[src/rtl/scs8hd_arb_pkg.sv]
// Shared types and helpers for the scs8hd round-robin arbitration blocks.
package scs8hd_arb_pkg;

  // Largest requester count any arbiter in this family supports.
  localparam int MAX_N_REQ = 8;

  // Width of a requester index / rotation pointer.
  localparam int PTR_W = 3;

  // Controller states; the unused 2'b11 encoding falls back to IDLE.
  typedef enum logic [1:0] {
    IDLE = 2'b00,
    OWN  = 2'b01,
    TURN = 2'b10
  } arbState_t;

  // Converts a one-hot (or all-zero) vector into a binary index.
  function automatic logic [PTR_W-1:0] onehotToIndex(input logic [MAX_N_REQ-1:0] oneHot);
    logic [PTR_W-1:0] idx;
    idx = '0;
    for (int i = 0; i < MAX_N_REQ; i++) begin
      if (oneHot[i]) begin
        idx = idx | PTR_W'(i);
      end
    end
    return idx;
  endfunction

endpackage

[src/rtl/scs8hd_rr_pick.sv]
// Combinational rotate-priority picker: selects the first set request bit
// found by searching circularly upward from the pointer position.
module scs8hd_rr_pick
  import scs8hd_arb_pkg::*;
#(
  parameter int N_REQ = 4
) (
  input  logic [N_REQ-1:0] i_req,
  input  logic [PTR_W-1:0] i_ptr,
  output logic [N_REQ-1:0] o_pick,
  output logic             o_valid
);

  // Walk the search order ptr, ptr+1, ... (mod N_REQ) and keep the first hit.
  always_comb begin
    int pos;
    o_pick  = '0;
    o_valid = 1'b0;
    pos     = 0;
    for (int i = 0; i < N_REQ; i++) begin
      pos = int'(i_ptr) + i;
      if (pos >= N_REQ) begin
        pos = pos - N_REQ;
      end
      for (int j = 0; j < N_REQ; j++) begin
        if (!o_valid && (j == pos) && i_req[j]) begin
          o_pick[j] = 1'b1;
          o_valid   = 1'b1;
        end
      end
    end
  end

endmodule

[src/rtl/scs8hd_rr_arb_ctl.sv]
// Round-robin arbiter that shares one scs8hd combinational resource between
// N_REQ requesters. Grants are registered and one-hot, held while the owner
// keeps requesting, optionally revoked after MAX_HOLD cycles, and separated
// by a one-cycle all-zero gap between owners.
module scs8hd_rr_arb_ctl
  import scs8hd_arb_pkg::*;
#(
  parameter int N_REQ    = 4,
  parameter int MAX_HOLD = 16,
  parameter int CNT_W    = 5
) (
`ifdef SC_USE_PG_PIN
  input  logic             vpwr,
  input  logic             vgnd,
  input  logic             vpb,
  input  logic             vnb,
`endif
  input  logic             CLK,
  input  logic             RESET,
  input  logic [N_REQ-1:0] REQ,
  output logic [N_REQ-1:0] GNT,
  output logic [2:0]       GNT_ID,
  output logic             BUSY,
  output logic             TIMEOUT
);

  localparam logic [CNT_W-1:0] HOLD_LIMIT = CNT_W'(MAX_HOLD);
  localparam bit               HOLD_EN    = (MAX_HOLD != 0);
  localparam logic [PTR_W-1:0] LAST_IDX   = PTR_W'(N_REQ - 1);

  arbState_t        r_state;
  logic [N_REQ-1:0] r_gnt;
  logic [PTR_W-1:0] r_gntId;
  logic             r_busy;
  logic             r_timeout;
  logic [PTR_W-1:0] r_ptr;
  logic [CNT_W-1:0] r_hcnt;

  logic [N_REQ-1:0]     w_pick;
  logic                 w_valid;
  logic [MAX_N_REQ-1:0] w_pickWide;
  logic [PTR_W-1:0]     w_pickId;
  logic                 w_ownerReq;
  logic                 w_holdExpired;
  logic [PTR_W-1:0]     w_nextPtr;

  scs8hd_rr_pick #(
    .N_REQ (N_REQ)
  ) u_pick (
    .i_req   (REQ),
    .i_ptr   (r_ptr),
    .o_pick  (w_pick),
    .o_valid (w_valid)
  );

  // Widen the pick to the package's maximum size so the shared index helper applies.
  always_comb begin
    w_pickWide              = '0;
    w_pickWide[N_REQ-1:0]   = w_pick;
    w_pickId                = onehotToIndex(w_pickWide);
  end

  // Owner status, hold expiry and the pointer just past the current owner.
  always_comb begin
    w_ownerReq    = |(REQ & r_gnt);
    w_holdExpired = HOLD_EN && (r_hcnt == HOLD_LIMIT);
    w_nextPtr     = (r_gntId == LAST_IDX) ? '0 : (r_gntId + PTR_W'(1));
  end

  // Arbitration FSM with all outputs registered; a release or revoke always
  // passes through TURN so owners are separated by an all-zero grant cycle.
  always_ff @(posedge CLK) begin
    if (RESET) begin
      r_state   <= IDLE;
      r_gnt     <= '0;
      r_gntId   <= '0;
      r_busy    <= 1'b0;
      r_timeout <= 1'b0;
      r_ptr     <= '0;
      r_hcnt    <= '0;
    end else begin
      r_timeout <= 1'b0;
      case (r_state)
        IDLE, TURN: begin
          if (w_valid) begin
            r_state <= OWN;
            r_gnt   <= w_pick;
            r_gntId <= w_pickId;
            r_busy  <= 1'b1;
            r_hcnt  <= CNT_W'(1);
          end else begin
            r_state <= IDLE;
            r_gnt   <= '0;
            r_gntId <= '0;
            r_busy  <= 1'b0;
          end
        end
        OWN: begin
          if (!w_ownerReq || w_holdExpired) begin
            r_state   <= TURN;
            r_gnt     <= '0;
            r_gntId   <= '0;
            r_busy    <= 1'b0;
            r_ptr     <= w_nextPtr;
            r_timeout <= w_ownerReq;
          end else if (r_hcnt != '1) begin
            r_hcnt <= r_hcnt + CNT_W'(1);
          end
        end
        default: begin
          r_state <= IDLE;
          r_gnt   <= '0;
          r_gntId <= '0;
          r_busy  <= 1'b0;
        end
      endcase
    end
  end

  assign GNT     = r_gnt;
  assign GNT_ID  = r_gntId;
  assign BUSY    = r_busy;
  assign TIMEOUT = r_timeout;

endmodule

[config.mk]
export PLATFORM = ihp-sg13g2
export DESIGN_NAME = scs8hd_rr_arb_ctl
export DESIGN_NICKNAME = d
export VERILOG_FILES = /design/src/rtl/scs8hd_arb_pkg.sv /design/src/rtl/scs8hd_rr_pick.sv /design/src/rtl/scs8hd_rr_arb_ctl.sv
export SDC_FILE = /design/constraint.sdc
export NUM_CORES = 1
export LEC_CHECK = 0
export BUFFER_PORTS_ARGS = -buffer_cell sg13g2_buf_4
export CAP_MARGIN = 20
export CORE_AREA = 18 18 81 84
export DETAILED_ROUTE_END_ITERATION = 10
export DIE_AREA = 0 0 99 102
export SYNTH_ARGS = -nofsm -noshare
export SYNTH_HDL_FRONTEND = slang
export SYNTH_SLANG_ARGS = --single-unit
[constraint.sdc]
create_clock -name CLK -period 1.2 [get_ports CLK]
set_clock_uncertainty 0.15 [all_clocks]
set_input_delay 0 -clock CLK [delete_from_list [all_inputs] [get_ports CLK]]
set_output_delay 0 -clock CLK [all_outputs]
set_load 0.1 [all_outputs]
==> results.md <==
* Status: finished clean
* Yosys reg bits at 16
* Post-route setup TNS at 0 ns
* Endpoint required time on the critical path at 1.11 ns
* Number of sinks driven by the clock tree at 16
* Total via count after detailed routing at 752
* Hold Crit Class: in -> reg
* Starting utilization of the core area at 40.5%
* Metal3 routed wirelength at 1220 um
* Number of cell rows at 17
* Global-route wire length before repair at 4640 um
* Leak Pwr at 0.130 uW
* Proportion of layout cells with a drive suffix above 1 at 23.4%
* Ranking of synthesized cells by area: sg13g2_dfrbpq_1 48%, sg13g2_nor2_1 6.3%, sg13g2_a21oi_1 5.6%
* Final number of max-transition violations at 0
* Share of the synthesized area in the top cell type at 48.2%
* Post-route clock period utilization at 96.7%
* CP endpoint kind: register
* Unrepaired setup endpoints after global routing: no
* Max IR drop VDD at 2.68 mV
* Number of routed nets with antenna violations at 0
* Total gr overflow at 0
* Final-report setup violation count at 0
* Max-cap violations at 0
* Buffer levels on the longest clock path at 2
* Die footprint at 10100 um^2
* Number of search-and-repair iterations in the first detailed-routing pass at 4
* # DRC at 0
* Final Net Count at 146
* Tap Count at 0
* Number of buffers inserted to repair setup after CTS at 0
* Biggest area consumer among synthesized cells: sg13g2_dfrbpq_1
* CP arrival at 1.07 ns
* Number of max-fanout violations in the final report at 0
* Die Ht at 102 um
* Shortest period the worst path allows at 1.16 ns
* Setup ws final at 0.0401 ns
* Largest driver fanout on the critical path at 6
* Total of warnings raised by yosys at 1
* PwrDens at 580 nW/um^2
* Maximum achievable frequency at 0.862 GHz
* Port-buffer cells at 13
* Clock tree from TritonCTS: done
* CTS root buffer: sg13g2_buf_2
* Count of inserted antenna diode cells at 0
* Detailed-routing wirelength on Metal2 at 1540 um
* Routed WL at 2790 um
* HPWL reported at the end of detailed placement at 2180 um
* Via density at 5.33
* Maximum number of pins on one net before global-route repair at 9
* Pre-CTS setup slack at 0.104 ns
* Most used flip-flop cell after synthesis: sg13g2_dfrbpq_1
* Utilization after layout at 51.4%
* Synth cell count leaders: 16 x sg13g2_dfrbpq_1, 14 x sg13g2_nor2_1, 10 x sg13g2_a21oi_1
* Final count of hold timing violations at 0
* Actual transition at the worst max-transition pin at 0.277 ns
* Number of antenna violations at the first check in global routing at 0
* Metal4 Routed Length at 30 um
* Slew HR at 89.0%
* H-tree levels at 2
* Clock insertion delay at the later pin of the skew report at 0.19 ns
* Number of global-route vias before repair at 778
* Number of standard cells after synthesis at 101
* Most numerous cell in the Yosys netlist: sg13g2_dfrbpq_1
* Number of clock buffers inserted by TritonCTS at 5
* Placed Instance Area at 1930 um^2
* Iteration-0 DRC Markers at 58
* I/O Pins at 15
* Placeable core region at 4010 um^2
* Startpoint type of the worst setup path: input pin
* Sequential-to-total area share from yosys stat at 48.2%
* Area of the mapped netlist at 1630 um^2
* GR Util All Layers at 4.32%
* Area growth from synthesis to layout at 26.7%
* Final weighted congestion of routability-driven global placement at 0.488
* Die W at 99 um
* WL per Instance at 19.8 um
* CTS clk-pin slew, worst paths at 0.05 ns
* Type of the setup path with the least slack: in -> reg
* Unique masters post-synth at 29
* Average cell area after synthesis at 16.1 um^2
* Design area at 2060 um^2
* Fill count at 240
## power by group
part / switching (uW) / internal, uW / total [uW]
registers: 15.8 / 754 / 769
clock network: 121 / 110 / 231
logic: 123 / 70.8 / 194
## logic make-up after synthesis
| logic type | count (synthesis) | share of synthesized area [%] |
|---|---|---|
| muxes | 2 | 2.23 |
| other | 2 | 0.893 |
| AOI/OAI and AO/OA | 26 | 16.4 |
| DFF | 16 | 48.2 |
| xor gates and xnor gates | 1 | 0.893 |
| and+or+nand+nor | 48 | 28.6 |
| buffers and inverters | 6 | 2.79 |
## final cells by class
type                       count  area, um^2  area share [%]
sequential                    16         793            38.5
multi-input combinational     77         784            38.1
timing repair buffer          20         276            13.4
tie                           17         123            5.99
clock buffer                   8        67.1            3.26
inverter                       3        16.3           0.793
## worst paths after layout
check	end	cells after the start	slack (ns)	startpoint
worst min-delay path	GNT[2]	5	0.03	REQ[2]
worst max-delay path	r_ptr[0]	7	0.04	REQ[3]
worst max register to register	r_ptr[0]	5	0.09	r_hcnt[0]
worst min register to register	GNT[2]	2	0.18	GNT[2]
## flip-flops by register name, summed over array words and instances (netlist names)
register	cells
GNT	4
r_state	2
TIMEOUT	1
r_hcnt	5
r_ptr	2
GNT_ID	2
## metal layers
metal	part of all wire (%)	vias to the layer above	track usage (%)
Metal5	0	-	0
Metal4	1.1	0	0
Metal3	44	4	6.87
Metal2	55	328	10.8
Metal1	-	420	-
## critical path, cell delays in order
cell	delay [ns]
sg13g2_dlygate4sd3_1	0.36
sg13g2_buf_4	0.09
sg13g2_a22oi_1	0.13
sg13g2_nand2_1	0.13
sg13g2_a21oi_2	0.13
sg13g2_mux2_1	0.18
sg13g2_nor2_1	0.05
## timing repair
item,4_1_cts,5_1_grt
hold endpoints to repair,12,0
hold buffers,4,0
gates resized for setup,0,1
setup endpoints to repair,0,6
## per-stage QoR
| step | cells | hold slack (ns) | power [uW] |
|---|---|---|---|
| 6_report | 141 | 0.0342 | 1190 |
| 5_1_grt | 141 | 0.0267 | 1240 |
| 4_1_cts | 141 | 0.0237 | 1200 |
| 3_5_place_dp | 129 | 0.00701 | 965 |
| 3_3_place_gp | 129 | 0.00727 | 964 |
| 2_1_floorplan | 116 | -0.0957 | 911 |
## cell usage in the layout (no fill, tap or decap)
cell type / count
sg13g2_tiehi: 16
sg13g2_nor2_1: 14
sg13g2_buf_4: 13
sg13g2_dfrbpq_1: 11
sg13g2_a21oi_1: 10
sg13g2_nand2_1: 7
sg13g2_o21ai_1: 7
sg13g2_buf_1: 6
sg13g2_dfrbpq_2: 5
sg13g2_buf_2: 5
sg13g2_a22oi_1: 4
sg13g2_nor2b_1: 4
sg13g2_dlygate4sd3_1: 4
sg13g2_inv_1: 3
sg13g2_nor4_2: 3
sg13g2_and2_1: 3
sg13g2_nor3_1: 3
sg13g2_a21oi_2: 2
sg13g2_mux2_1: 2
sg13g2_and2_2: 2
sg13g2_and3_1: 2
sg13g2_nand3_1: 2
sg13g2_or2_1: 2
sg13g2_a21o_1: 2
sg13g2_nand2b_1: 2
sg13g2_xnor2_1: 1
sg13g2_nand2b_2: 1
sg13g2_nand3b_1: 1
sg13g2_nor3_2: 1
sg13g2_nor2b_2: 1
sg13g2_a221oi_1: 1
sg13g2_tielo: 1
No activity file was read; power rests on OpenSTA's default activity.
